File: config.mk
export PLATFORM = asap7
export DESIGN_NAME = stream_mux_rr
export DESIGN_NICKNAME = d
export VERILOG_FILES = /design/src/rtl/stream_mux_pkg.sv /design/src/rtl/stream_mux_rr_arbiter.sv /design/src/rtl/stream_mux_rr.sv
export SDC_FILE = /design/constraint.sdc
export NUM_CORES = 1
export LEC_CHECK = 0
export BUFFER_PORTS_ARGS = -buffer_cell BUFx2_ASAP7_75t_R
export CAP_MARGIN = 0
export CORE_UTILIZATION = 57
export CORNER = TC
export CTS_CLUSTER_DIAMETER = 40
export DETAILED_ROUTE_END_ITERATION = 8
export PLACE_DENSITY = 0.95
export SLEW_MARGIN = 30
export SYNTH_ARGS = -nofsm -noshare
export SYNTH_HDL_FRONTEND = slang
export SYNTH_HIERARCHICAL = 1
export SYNTH_MINIMUM_KEEP_SIZE = 0
export SYNTH_SLANG_ARGS = --single-unit
File: constraint.sdc
# times in ps, capacitances in fF
create_clock -name clk -period 1215 [get_ports clk]
set_input_delay 60.75 -clock clk [delete_from_list [all_inputs] [get_ports clk]]
set_output_delay 60.75 -clock clk [all_outputs]
set_load 0.5 [all_outputs]
File: src/rtl/stream_mux_pkg.sv
// Shared types and helpers for the stream_mux_rr round-robin stream multiplexer.
// Optional per-channel burst counters are enabled with STREAM_MUX_RR_GRANT_CNT_EN.
package stream_mux_pkg;

  typedef enum logic {
    ST_IDLE = 1'b0,
    ST_LOCK = 1'b1
  } state_t;

  localparam logic MODE_SEL = 1'b0;
  localparam logic MODE_RR  = 1'b1;

  // Rotate-priority pick for up to 16 requesters: returns {found, idx}.
  // The search starts at ptr and wraps at n-1 back to 0; ptr must be < n.
  function automatic logic [4:0] rr_pick(input logic [15:0] valid,
                                         input logic [3:0]  ptr,
                                         input int unsigned n);
    logic [4:0]  res;
    int unsigned idx;
    res = '0;
    for (int unsigned k = 0; k < 16; k++) begin
      idx = 32'(ptr) + k;
      if (idx >= n) idx = idx - n;
      if (k < n && !res[4] && valid[idx[3:0]]) res = {1'b1, idx[3:0]};
    end
    return res;
  endfunction

endpackage

File: src/rtl/stream_mux_rr_arbiter.sv
// Combinational rotate-priority arbiter used by stream_mux_rr in round-robin mode.
module rr_arbiter
  import stream_mux_pkg::*;
#(
  parameter int N_CH = 8,
  parameter int SW   = $clog2(N_CH)
) (
  input  logic [N_CH-1:0] i_valid,
  input  logic [SW-1:0]   i_ptr,
  output logic            o_found,
  output logic [SW-1:0]   o_idx
);

  logic [4:0] w_pick;

  // Pick the first valid channel at or above the pointer, wrapping around.
  always_comb begin
    w_pick  = rr_pick(16'(i_valid), 4'(i_ptr), N_CH);
    o_found = w_pick[4];
    o_idx   = SW'(w_pick[3:0]);
  end

endmodule

File: src/rtl/stream_mux_rr.sv
// N-channel valid/ready stream mux with registered output, fixed-select or
// round-robin arbitration, and burst locking on per-channel last flags.
// Define STREAM_MUX_RR_GRANT_CNT_EN to add per-channel completed-burst counters.
module stream_mux_rr
  import stream_mux_pkg::*;
#(
  parameter int N_CH = 8,
  parameter int DW   = 8,
  parameter int SW   = $clog2(N_CH)
) (
  input  logic              clk,
  input  logic              rst,
  input  logic              mode,
  input  logic [SW-1:0]     s,
  input  logic [N_CH-1:0]   in_valid,
  input  logic [N_CH-1:0]   in_last,
  input  logic [N_CH*DW-1:0] in_data,
  output logic [N_CH-1:0]   in_ready,
  output logic              out_valid,
  output logic              out_last,
  output logic [DW-1:0]     out_data,
  output logic [SW-1:0]     out_ch,
  input  logic              out_ready,
  output logic              busy
`ifdef STREAM_MUX_RR_GRANT_CNT_EN
  ,
  output logic [N_CH*16-1:0] grant_cnt
`endif
);

  state_t          r_state;
  logic [SW-1:0]   r_lock_ch;
  logic [SW-1:0]   r_ptr;
  logic            r_out_valid;
  logic            r_out_last;
  logic [DW-1:0]   r_out_data;
  logic [SW-1:0]   r_out_ch;

  logic            w_arb_found;
  logic [SW-1:0]   w_arb_idx;
  logic [SW-1:0]   w_g;
  logic            w_gv;
  logic            w_g_last;
  logic [DW-1:0]   w_g_data;
  logic            w_load;
  logic            w_accept;
  logic [SW-1:0]   w_ptr_next;

  rr_arbiter #(.N_CH(N_CH), .SW(SW)) u_arb (
    .i_valid (in_valid),
    .i_ptr   (r_ptr),
    .o_found (w_arb_found),
    .o_idx   (w_arb_idx)
  );

  // Select the granted channel and fetch its valid/last/data.
  always_comb begin
    // NOTE: every always_comb output gets a default first so no path infers a latch.
    w_gv     = 1'b0;
    w_g_last = 1'b0;
    w_g_data = '0;
    if (r_state == ST_LOCK)      w_g = r_lock_ch;
    else if (mode == MODE_SEL)   w_g = s;
    else                         w_g = w_arb_idx;
    // The arbiter only reports a valid channel, and an out-of-range s matches
    // no channel here, so in_valid[g] is the grant-valid in every mode.
    for (int i = 0; i < N_CH; i++) begin
      if (w_g == SW'(i)) begin
        w_gv     = in_valid[i];
        w_g_last = in_last[i];
        w_g_data = in_data[i*DW +: DW];
      end
    end
    w_load     = ~r_out_valid | out_ready;
    w_accept   = w_load & w_gv & ~rst;
    w_ptr_next = (w_g == SW'(N_CH - 1)) ? '0 : w_g + SW'(1);
    for (int i = 0; i < N_CH; i++) in_ready[i] = w_accept & (w_g == SW'(i));
  end

  // FSM, round-robin pointer and output register.
  always_ff @(posedge clk) begin
    // NOTE: sequential state uses non-blocking assignments so all registers update from pre-edge values.
    if (rst) begin
      r_state     <= ST_IDLE;
      r_lock_ch   <= '0;
      r_ptr       <= '0;
      r_out_valid <= 1'b0;
      r_out_last  <= 1'b0;
      r_out_data  <= '0;
      r_out_ch    <= '0;
    end else begin
      if (w_load) r_out_valid <= w_accept;
      if (w_accept) begin
        r_out_last <= w_g_last;
        r_out_data <= w_g_data;
        r_out_ch   <= w_g;
        if (w_g_last) r_ptr <= w_ptr_next;
        case (r_state)
          ST_IDLE: if (!w_g_last) begin
            r_state   <= ST_LOCK;
            r_lock_ch <= w_g;
          end
          ST_LOCK: if (w_g_last) r_state <= ST_IDLE;
          default: r_state <= ST_IDLE;
        endcase
      end
    end
  end

  assign out_valid = r_out_valid;
  assign out_last  = r_out_last;
  assign out_data  = r_out_data;
  assign out_ch    = r_out_ch;
  assign busy      = (r_state == ST_LOCK);

`ifdef STREAM_MUX_RR_GRANT_CNT_EN
  logic [15:0] r_grant_cnt [N_CH];

  // Count completed bursts per channel, saturating at all-ones.
  always_ff @(posedge clk) begin
    // NOTE: the counter array is small register state, so it is cleared explicitly on reset.
    if (rst) begin
      for (int i = 0; i < N_CH; i++) r_grant_cnt[i] <= '0;
    end else begin
      for (int i = 0; i < N_CH; i++) begin
        if (w_accept && w_g_last && (w_g == SW'(i)) && (r_grant_cnt[i] != 16'hFFFF))
          r_grant_cnt[i] <= r_grant_cnt[i] + 16'd1;
      end
    end
  end

  // Flatten the counters onto the packed output port.
  always_comb begin
    for (int i = 0; i < N_CH; i++) grant_cnt[i*16 +: 16] = r_grant_cnt[i];
  end
`endif

endmodule

### Word-level counts from Yosys, hierarchy flattened

Index checks and enable logic that the tools add are counted.
Widths: inputs -> output; s select.

| operators by class | value |
|---|---|
| magnitude comparators | 16 |
| equality and inequality tests | 7 |
| $add $sub $neg | 16 |
| reductions and logical operators | 17 |
| bitwise operators | 15 |
| muxes and demuxes | 60 |

Operator list:

| cell | count |
|---|---|
| $ge 32x4->1 const B | 7 |
| $mux 8 | 8 |
| $lt 4x5->1 const B | 8 |
| $mux 5 | 7 |
| $bmux 1 s4 | 8 |
| $mux 4 | 8 |
| $sub 4x4->4 const B | 7 |
| $mux 1 | 25 |
| $add 3x3->4 const B | 4 |
| $eq 3x3->1 const B | 4 |
| $mux 3 | 4 |
| $and 1x1->1 | 10 |
| $add 3x2->4 const B | 2 |
| $logic_and 1x1->1 | 7 |
| $logic_not 1->1 | 7 |
| $eq 3x2->1 const B | 2 |
| $add 3x1->4 const B | 1 |
| $ge 3x4->1 const B | 1 |
| $not 1->1 | 4 |
| $sub 3x4->4 const B | 1 |
| $add 3x1->3 const B | 1 |
| $eq 3x1->1 const B | 1 |
| $logic_not 3->1 | 1 |
| $reduce_and 3->1 | 1 |
| 2 further kinds | 2 |

| word-level totals | value |
|---|---|
| output and inout bits | 22 |
| register bits after elaboration | 20 |

### Logic depth before layout (Yosys ltp)

Gate-level depths: netlist of run 1.

| logic depth | value |
|---|---|
| depth after elaboration | 40 |
| depth in mapped cells | 21 |

### Hierarchy

The synthesis of run 1 kept the hierarchy.

Modules (own cells, without submodules):

| module | area each (µm²) | instances | cells an instance |
|---|---|---|---|
| stream_mux_rr | 26.813 | 1 | 217 |
| rr_arbiter | 12.962 | 1 | 118 |

### Worst setup path after synthesis of run 1

No wires, ideal clock.

| timing | value |
|---|---|
| kind | flip-flop to output port |
| start point | register r_ptr[1] |
| end point | output in_ready[1] |
| buffers on the path | 5 |
| data arrival time | 559.8 ps |
| slack | 594.4 ps |
| cell stages (with the launch flop) | 21 |
| required time | 1154.2 ps |
| path through | DFFHQNx1 -> INVx1 -> BUFx6f -> BUFx12f -> NAND2x1 -> OA211x2 -> OR3x1 -> OA221x2 -> AO22x2 -> AO31x2 -> OR4x2 -> AND2x2 -> AO211x2 -> AOI22x1 -> BUFx2 -> AO211x2 -> AO22x2 -> BUFx6f -> AND2x4 -> BUFx3 -> AND3x1 |

| on the way | value |
|---|---|
| longest elaborated chain between the ends | 40 |

RTL lines:

| what | RTL line | text |
|---|---|---|
| start, declared | stream_mux_rr.sv:33 | `logic [SW-1:0] r_ptr;` |
| start signal, assigned | stream_mux_rr.sv:97 | `if (w_g_last) r_ptr <= w_ptr_next;` |
| parallel branches: the longest is 25 deep, another holds $ge 32x4->1 | -- |  |
| $mux 3 (*) | stream_mux_pkg.sv:24 | `if (k < n && !res[4] && valid[idx[3:0]]) res = {1'b1, idx[3:0]};` |
| net w_arb_idx[1] | stream_mux_rr.sv:40 | `logic [SW-1:0] w_arb_idx;` |
| $mux 3 (*) | stream_mux_rr.sv:63 | `else if (mode == MODE_SEL) w_g = s;` |
| $mux 3 (*) | stream_mux_rr.sv:62 | `if (r_state == ST_LOCK) w_g = r_lock_ch;` |
| $logic_not 3->1 | stream_mux_rr.sv:68 | `if (w_g == SW'(i)) begin` |
| $mux 1 (8 in series) | stream_mux_rr.sv:68 |  |
| $and 1x1->1 (2 in series) | stream_mux_rr.sv:75 | `w_accept = w_load & w_gv & ~rst;` |
| $and 1x1->1 (*) | stream_mux_rr.sv:77 | `for (int i = 0; i < N_CH; i++) in_ready[i] = w_accept & (w_g == SW'(i));` |
| end, declared | stream_mux_rr.sv:18 | `output logic [N_CH-1:0] in_ready,` |

Mark *: on every way through the listed nets, which the timed path passes. The select of a mux whose other input is x is not followed.

### Worst setup path after layout of run 1

| timing | value |
|---|---|
| start point | register r_ptr[1] |
| end point | output in_ready[6] |

The elaborated chain is that of the path after synthesis.

==> impl_results.md, run 1 <==
- Setup violations, final: 0
- Rows: 30
- Max-cap violations: 0
- Final HPWL from detailed placement: 889 microns
- Core Region: 67.36 sq um
- Cell count of the worst reg-to-reg path: 16
- Slew margin rel.: 0.3543
- Maximum clock frequency: 1.086 GHz
- Via count of the first global-routing pass: 3,618
- Hold-fix buffer count after cts: 0
- Run status: complete, no violations
- Maximum single-stage delay on the critical path: just under 100 ps
- Hold slack final: 29.06 ps
- Launching element of the worst setup path: r_ptr[1]
- Post-route ant nets: 0
- Post-Synthesis Cell Area: 39.69 sq um
- Kind of start point of the critical path: flip-flop
- Drt drc: 0
- Fin. max-slew vios: 0
- Avg Cell Area, Syn: 0.1188 sq um
- Proportion of layout cells with a drive suffix above 1: 0.4882
- Per-cell via count in the routed design: 8.147
- Clock sink total: 20
- Clock tree root driver cell: BUFx2
- Overall track demand over capacity in global routing: 0.1212
- Post-CTS setup buffer count: 0
- Yosys warning total: 33
- Count of nets after finishing: 510
- Final hold vios: 0
- Final weighted congestion in routability-driven placement: roughly 0.61
- Worst-case register-to-register setup slack: 383 ps
- Highest metal used: M5
- Clock skew: 5.207 ps
- Critical path fanouts, max: 27
- Antenna cell count: 0
- Transition time at the pin with the least slew margin: just over 200 ps
- Post-synthesis cell count: ~330
- Path class of the lowest-slack min-delay path: input pin to flip-flop
- Cts bufs inserted: 3
- Category of the critical setup timing path: flip-flop to output port
- Commonest non-fill, non-tap cell in the layout: BUFx2
- Starting utilization of the core area: 0.5892
- Maximum number of pins on one net before global-route repair: 28
- Reg2reg end: out_data[5]
- Fin crit share: 0.7576
- Category of the worst setup path capture point: output port
- Number of H-tree levels: 1
- CP arrival: 860 ps
- Global-route wire length before repair: 1698 microns
- I/O Buffers: 108
- Routed wire length per instance: 2.266 microns
- Syn_nets: ~420
- CTS max path bufs: 2
- Top library cells by usage in the layout, fill and taps aside: 111 x BUFx2, 30 x AND3x1, 30 x AO21x1
- TritonCTS clock tree: done
- Destination of the critical timing path: in_ready[6]
- Clock period minus final worst setup slack: about 920 ps
- DR iter-0 viols: 140
- Width of the chip: 10.34 microns
- Critical R2R Launch: r_ptr[1]
- Cell with the largest stage delay on the worst path: INVx1
- M2 wire length: between 300 and 400 microns
- Die outline area: between 100 and 150 sq um
- M3 routed WL: 510 microns
- Source-to-sink clock delay at the later pin of the worst-skew pair: 50 ps
- Crit-path cells: INVx1 > INVx1 > AOI21x1 > AOI211x1 > OA221x2 > OA211x2 > AO21x1 > AO221x1 > AND2x2 > AO211x2 > NAND2x1 > OR4x1 > AND3x1 > AND2x4 > AND3x1 > BUFx2
- Final global-route overflow total: 0
- Area growth syn-to-layout: 18.74%
- Initial DRT Pass Iterations: 4
- Total I/O pin count: 109
- RSZ-0062 raised after global routing: no
- Clock-pin transition on the worst setup and hold timing paths: 40 ps
- Setup TNS: 0 ps
- Total wire length after detailed routing: 1092 microns
- Total via count in the routed design: roughly 3.9k
- Gates resized, CTS repair: 0
- Critical path data required time: about 1200 ps
- M4 routed WL: 150 microns
- Height of the chip: 10.34 microns
[per-layer routing]
layer / vias to the layer above / global-route usage
M5: 0 / 0.06615
M3: 377 / 0.2435
M7: - / 0
M6: 0 / 0
M4: 91 / 0.02752
M2: 2004 / 0.2536
M1: 1455 / -
[critical path, delay by kind of cell, from the launching register on]
family                 cells  cell delay, ps
AO/OA/AOI/OAI              7             240
buffers and inverters      3             207
flip-flops                 1              55
AND/OR/NAND/NOR            6             288
[worst min path at each step]
stage	from	endpoint	slack [ps]	cells past startpoint
floorplan	out_data[3]	out_data[3]	56	1
global placement	out_data[3]	out_data[3]	58	1
detailed placement	out_data[3]	out_data[3]	61	1
CTS	rst	out_valid	29	2
global route	rst	out_valid	29	2
finish	rst	out_valid	29	2
[layout make-up]
class,instances,area [sq um]
clock buffers,3,0.2187
clock inverters,1,0.07290
fillers,349,20.24
inverters,28,1.268
multi-input cells,262,30.11
flip-flops and latches,20,5.832
well taps,60,1.750
repair buffers,108,7.873
[per-stage QoR]
step / util / instances / instance area, sq um / setup slack [ps]
5_1_grt: 0.6996 / 482 / 47.12 / 272.1
2_1_floorplan: - / 334 / 39.69 / 594.4
4_1_cts: 0.6996 / 482 / 47.12 / 315.1
3_3_place_gp: 0.6952 / 478 / 46.83 / 393.2
3_5_place_dp: 0.6952 / 478 / 46.83 / 372.8
6_report: 0.6996 / 482 / 47.12 / 294.5
[registers in the layout, summed over array words and instances (netlist names)]
register / count
r_lock_ch: 3
out_data: 8
r_ptr: 3
busy: 1
out_last: 1
out_valid: 1
out_ch: 3
Power of run 1 is not shown: default switching activity piles up to over one toggle a cycle in this logic, so the estimate is an artifact.
==> inputs of run 2 (changes only) <==
--- a/config.mk
+++ b/config.mk
@@ -5,13 +5,14 @@
 export SDC_FILE = /design/constraint.sdc
 export NUM_CORES = 1
 export LEC_CHECK = 0
+export ABC_AREA = 1
 export BUFFER_PORTS_ARGS = -buffer_cell BUFx2_ASAP7_75t_R
 export CAP_MARGIN = 0
-export CORE_UTILIZATION = 57
+export CORE_UTILIZATION = 55
 export CORNER = TC
 export CTS_CLUSTER_DIAMETER = 40
 export DETAILED_ROUTE_END_ITERATION = 8
-export PLACE_DENSITY = 0.95
+export PLACE_DENSITY = 0.91
 export SLEW_MARGIN = 30
 export SYNTH_ARGS = -nofsm -noshare
 export SYNTH_HDL_FRONTEND = slang
==> constraint.sdc (replaced) <==
# times in ps, capacitances in fF
create_clock -name clk -period 885 [get_ports clk]
set_input_delay 44.25 -clock clk [delete_from_list [all_inputs] [get_ports clk]]
set_output_delay 44.25 -clock clk [all_outputs]
set_load 0.5 [all_outputs]
==> impl_results.md, run 2 <==
- Proportion of layout cells with a drive suffix above 1: 0.3755 (-0.1127)
- Fin crit share: 0.9235
- Clock period minus final worst setup slack: between 800 and 900 ps
- Drt drc: 0 (unchanged)
- CP arrival: 773 ps (-87 ps)
- Number of H-tree levels: 1 (unchanged)
- Avg Cell Area, Syn: 0.1137 sq um (-4.3%)
- Area growth syn-to-layout: 16.10%
- Non-Filler Cell Area, Final: 57.82 sq um (+23%)
- Gates resized, CTS repair: 0 (unchanged)
- Total I/O pin count: 109 (unchanged)
- Cts bufs inserted: 3 (unchanged)
- Die outline area: 132.6 sq um (+24%)
- Category of the worst setup path capture point: output port
- Cell count of the worst reg-to-reg path: 23 (+7)
- Rows: 34 (+13%)
- Maximum number of pins on one net before global-route repair: 28 (unchanged)
- Total wire length after detailed routing: 1113 microns (+1.9%)
- Maximum clock frequency: roughly 1.2 GHz
- CTS max path bufs: 2 (unchanged)
- Kind of start point of the critical path: flip-flop
- Count of nets after finishing: 626 (+23%)
- Clock skew: 4.370 ps (-0.8373 ps)
- Max FFs per register: 8 (unchanged)
- Critical path data required time: 841 ps (-314 ps)
- Antenna cell count: 0 (unchanged)
- Critical R2R Launch: r_ptr[1]
- Most repeated library cell on the critical path: NAND2x2
- Core Region: 86.75 sq um (+29%)
- Path class of the lowest-slack min-delay path: input pin to flip-flop
- Critical path fanouts, max: 13 (-52%)
- Reg2reg end: out_data[4]
- Max-cap violations: 0 (unchanged)
- Routed wire length per instance: 1.837 microns (-19%)
- TritonCTS clock tree: done
- Starting utilization of the core area: 0.5741 (-0.01506)
- Global-route wire length before repair: 1825 microns (+7.5%)
- Fin. max-slew vios: 0 (unchanged)
- Initial DRT Pass Iterations: 6 (+2)
- Post-synthesis cell count: 438 (+31%)
- Destination of the critical timing path: in_ready[5]
- Clock tree root driver cell: BUFx2
- Final hold vios: 0 (unchanged)
- Run status: complete, no violations
- Via count of the first global-routing pass: 4,123 (+14%)
- Cell with the largest stage delay on the worst path: AOI21x1
- Hold-fix buffer count after cts: 0 (unchanged)
- Transition time at the pin with the least slew margin: 152.7 ps (-53.88 ps)
- Final cell utilization of the core: 0.6666 (-0.03301)
- Slew margin rel.: 0.5227 (+0.1684)
- Final global-route overflow total: 0 (unchanged)
- Syn_nets: 525 (+25%)
- Post-CTS setup buffer count: 0 (unchanged)
- RSZ-0062 raised after global routing: no
- I/O Buffers: 108 (unchanged)
- Commonest non-fill, non-tap cell in the layout: BUFx2
- Height of the chip: 11.52 microns (+11%)
- Width of the chip: 11.52 microns (+11%)
- Clock-pin transition on the worst setup and hold timing paths: 38 ps (about the same)
- Final HPWL from detailed placement: 955.2 microns (+7.4%)
- Launching element of the worst setup path: r_ptr[1]
- Setup TNS: 0 ps (unchanged)
- DR iter-0 viols: 86 (-39%)
- Post-Synthesis Cell Area: 49.81 sq um (+25%)
- Top library cells by usage in the layout, fill and taps aside: 111 x BUFx2, 62 x INVx1, 61 x NOR2x1
- Post-route ant nets: 0 (unchanged)
- Per-cell via count in the routed design: 6.569 (-19%)
- Maximum single-stage delay on the critical path: 79 ps (-19 ps)
- Source-to-sink clock delay at the later pin of the worst-skew pair: 50 ps (about the same)
- Final weighted congestion in routability-driven placement: 0.5828 (-4.2%)
- Category of the critical setup timing path: flip-flop to output port
- Overall track demand over capacity in global routing: 0.1028 (-0.01842)
- Post-Place Cell Area: 57.53 sq um (+23%)
- Total via count in the routed design: 3,981 (+1.4%)
- Clock sink total: 20 (unchanged)
- Setup violations, final: 0 (unchanged)
- Crit-path cells: INVx1 > INVx2 > AOI21x1 > OAI21x1 > NAND2x2 > INVx1 > NAND3x2 > NOR3x2 > NAND3x1 > NOR2x1 > NOR2x1 > NAND2x2 > NOR2x1 > OAI21x1 > NAND2x2 > NOR2x2 > NAND2x2 > NAND3x1 > AOI21x1 > AND2x2 > BUFx2
- Worst-case register-to-register setup slack: 122 ps (-261 ps)
- Yosys warning total: 33 (unchanged)
-- run 2: cell types whose count changed in the layout (fill, tap and decap cells not counted), sizes merged, moves of 11 or more --
cell and change:
AND2 -11, AOI21 +18, OA211 -24, NAND3 +31
AO22 -16, NOR2 +78, OAI21 +16, INV +43
AO21 -16, NAND2 +56, AND3 -11
-- run 2: cell type report --
cell class / instances / area, sq um
Sequential cell: 20 / 5.832
Clock buffer: 3 / 0.2187
Tap cell: 68 / 1.983
Timing Repair Buffer: 111 / 8.136
Multi-Input combinational cell: 332 / 38.19
Fill cell: 426 / 28.93
Clock inverter: 1 / 0.07290
Inverter: 71 / 3.397
-- run 2: worst min-delay path by stage --
stage	startpoint	to	slack, ps	cells after the start
2_1_floorplan	rst	out_data[2]	54	2
3_3_place_gp	r_lock_ch[2]	r_lock_ch[2]	66	3
3_5_place_dp	r_lock_ch[2]	r_lock_ch[2]	67	3
4_1_cts	out_ready	out_valid	22	3
5_1_grt	out_ready	out_valid	22	3
6_report	out_ready	out_valid	22	3
-- run 2: per-layer routing --
| layer | GRT usage | up-vias | wire [microns] |
|---|---|---|---|
| M1 | - | 1604 | - |
| M2 | 0.2275 | 2046 | 397 |
| M3 | 0.1947 | 251 | 509 |
| M4 | 0.02152 | 80 | 104 |
| M5 | 0.05997 | 0 | 102 |
| M6 | 0 | 0 | 0 |
| M7 | 0 | - | 0 |
-- run 2: metrics by stage --
step / setup WS (ps) / instances / hold slack (ps)
2_1_floorplan: 253.6 / 438 / 54.33
3_3_place_gp: 147.4 / 602 / 66.19
3_5_place_dp: 127.9 / 602 / 66.59
4_1_cts: 74.21 / 606 / 22.44
5_1_grt: 35.22 / 606 / 22.23
6_report: 67.73 / 606 / 22.14
-- run 2: worst max-delay path: cells and delay by family (launching register included) --
kind / cells / cell delay, ps
AND/OR/NAND/NOR: 13 / 338
buffers and inverters: 4 / 153
AO/OA/AOI/OAI: 4 / 167
flip-flops: 1 / 55
Power of run 2 is left out for the same reason.
==> inputs of run 3 (changes only) <==
--- a/config.mk
+++ b/config.mk
@@ -8,11 +8,12 @@
 export ABC_AREA = 1
 export BUFFER_PORTS_ARGS = -buffer_cell BUFx2_ASAP7_75t_R
 export CAP_MARGIN = 0
-export CORE_UTILIZATION = 55
+export CORE_UTILIZATION = 56
 export CORNER = TC
+export CTS_BUF_LIST = BUFx8_ASAP7_75t_R
 export CTS_CLUSTER_DIAMETER = 40
 export DETAILED_ROUTE_END_ITERATION = 8
-export PLACE_DENSITY = 0.91
+export PLACE_DENSITY = 0.92
 export SLEW_MARGIN = 30
 export SYNTH_ARGS = -nofsm -noshare
 export SYNTH_HDL_FRONTEND = slang
==> impl_results.md, run 3 (synthesis gave the netlist of run 2 again) <==
- Run status: complete, no violations
- Initial DRT Pass Iterations: 3 (-3)
- Clock skew: 1.777 ps (-2.593 ps)
- Die outline area: 130.6 sq um (-1.5%)
- Setup violations, final: 0 (unchanged)
- Source-to-sink clock delay at the later pin of the worst-skew pair: 45 ps (-5 ps)
- Transition time at the pin with the least slew margin: 155.8 ps (+3.032 ps)
- Area growth syn-to-layout: 16.89%
- Proportion of layout cells with a drive suffix above 1: 0.3766 (+0.001159)
- Count of nets after finishing: 627 (+0.16%)
- Maximum clock frequency: 1.231 GHz (+0.60%)
- Critical path data required time: 841 ps (about the same)
- Number of filler instances in the final layout: 440 (+3.3%)
- Overall track demand over capacity in global routing: 0.1011 (-0.001709)
- Clock period minus final worst setup slack: 812.4 ps (-4.900 ps)
- Height of the chip: 11.43 microns (-0.75%)
- Commonest non-fill, non-tap cell in the layout: BUFx2
- Category of the critical setup timing path: flip-flop to output port
- Drt drc: 0 (unchanged)
- Core Region: 86.26 sq um (-0.57%)
- Global-route wire length before repair: 1805 microns (-1.1%)
- Post-route ant nets: 0 (unchanged)
- Final HPWL from detailed placement: 954.9 microns (about the same)
- Antenna cell count: 0 (unchanged)
- Final global-route overflow total: 0 (unchanged)
- Post-CTS setup buffer count: 0 (unchanged)
- Top library cells by usage in the layout, fill and taps aside: 108 x BUFx2, 62 x INVx1, 61 x NOR2x1
- Path class of the lowest-slack min-delay path: input pin to flip-flop
- Fin crit share: 0.9179 (-0.005537)
- CTS max path bufs: 2 (unchanged)
- Setup TNS: 0 ps (unchanged)
- Maximum number of pins on one net before global-route repair: 22 (-21%)
- Gates resized, CTS repair: 0 (unchanged)
- Width of the chip: 11.43 microns (-0.75%)
- I/O Buffers: 108 (unchanged)
- Rows: 34 (unchanged)
- Total via count in the routed design: 4,054 (+1.8%)
- Final hold vios: 0 (unchanged)
- Max-cap violations: 0 (unchanged)
- Routed wire length per instance: 1.812 microns (-1.3%)
- CP arrival: 768 ps (-5 ps)
- Cts bufs inserted: 3 (unchanged)
- Clock tree root driver cell: BUFx8
- DR iter-0 viols: 82 (-4.7%)
- Category of the worst setup path capture point: output port
- Number of H-tree levels: 1 (unchanged)
- Max FFs per register: 8 (unchanged)
- Final weighted congestion in routability-driven placement: 0.5719 (-1.9%)
- Via count of the first global-routing pass: 4,088 (-0.85%)
- Clock sink total: 20 (unchanged)
- TritonCTS clock tree: done
- Total wire length after detailed routing: 1100 microns (-1.2%)
- Total I/O pin count: 109 (unchanged)
- Hold-fix buffer count after cts: 0 (unchanged)
- Critical path fanouts, max: 13 (unchanged)
- Kind of start point of the critical path: flip-flop
- RSZ-0062 raised after global routing: no
- Per-cell via count in the routed design: 6.679 (+1.7%)
- Clock-pin transition on the worst setup and hold timing paths: 16 ps (-22 ps)
- Slew margin rel.: 0.5132 (-0.009475)
- Starting utilization of the core area: 0.5774 (+0.003301)
- Fin. max-slew vios: 0 (unchanged)
## run 3: cell count changes in the layout (fill, tap and decap cells not counted)
cell / before / now
BUFx3: 3 / 4
BUFx2: 111 / 108
BUFx8: 0 / 3
## run 3: area by class of cell
cell class	instances	area [sq um]	share of cell area
clock buffer	3	0.5249	0.009016
sequential	20	5.832	0.1002
tap	68	1.983	0.03406
timing repair buffer	112	8.223	0.1412
clock inverter	1	0.07290	0.001252
multi-input combinational	332	38.19	0.6559
inverter	71	3.397	0.05835
## run 3: per-stage QoR
| step | cells | hold slack, ps | setup slack [ps] | cell area, sq um | utilization |
|---|---|---|---|---|---|
| 2_1_floorplan | 438 | 54.33 | 253.6 | 49.81 | - |
| 3_3_place_gp | 603 | 66.04 | 142.1 | 57.62 | 0.6680 |
| 3_5_place_dp | 603 | 66.23 | 124.1 | 57.62 | 0.6680 |
| 4_1_cts | 607 | 34.43 | 84.85 | 58.22 | 0.6749 |
| 5_1_grt | 607 | 35.36 | 47.50 | 58.22 | 0.6749 |
| 6_report | 607 | 35.82 | 72.63 | 58.22 | 0.6749 |
## run 3: final timing paths
kind                start           end  slack [ps]  depth (start not counted)
max reg2reg      r_ptr[1]      r_ptr[1]         119                         23
min             out_ready     out_valid          36                          3
min reg2reg  r_lock_ch[2]  r_lock_ch[2]          66                          3
max              r_ptr[1]   in_ready[2]          73                         21
## run 3: routing by layer
layer,track usage,wire length (microns),vias to the layer above
M1,-,-,1606
M2,0.2257,394,2087
M3,0.2031,527,286
M4,0.01924,104,75
M5,0.04353,74,0
M6,0,0,0
M7,0,0,-
## run 3: critical path, stage by stage, from the launching register on
cell	delay (ps)
DFFHQNx1	49
INVx1	67
INVx2	44
AOI21x1	32
OAI21x1	23
NAND2x2	21
INVx1	22
NAND3x2	28
NOR3x2	30
NAND3x1	29
NOR2x1	16
NOR2x1	20
NAND2x2	10
NOR2x1	20
OAI21x1	35
NAND2x2	41
NOR2x2	40
NAND2x2	20
NAND3x1	21
AOI21x1	78
AND2x2	42
BUFx2	19
Power of run 3 is left out for the same reason.
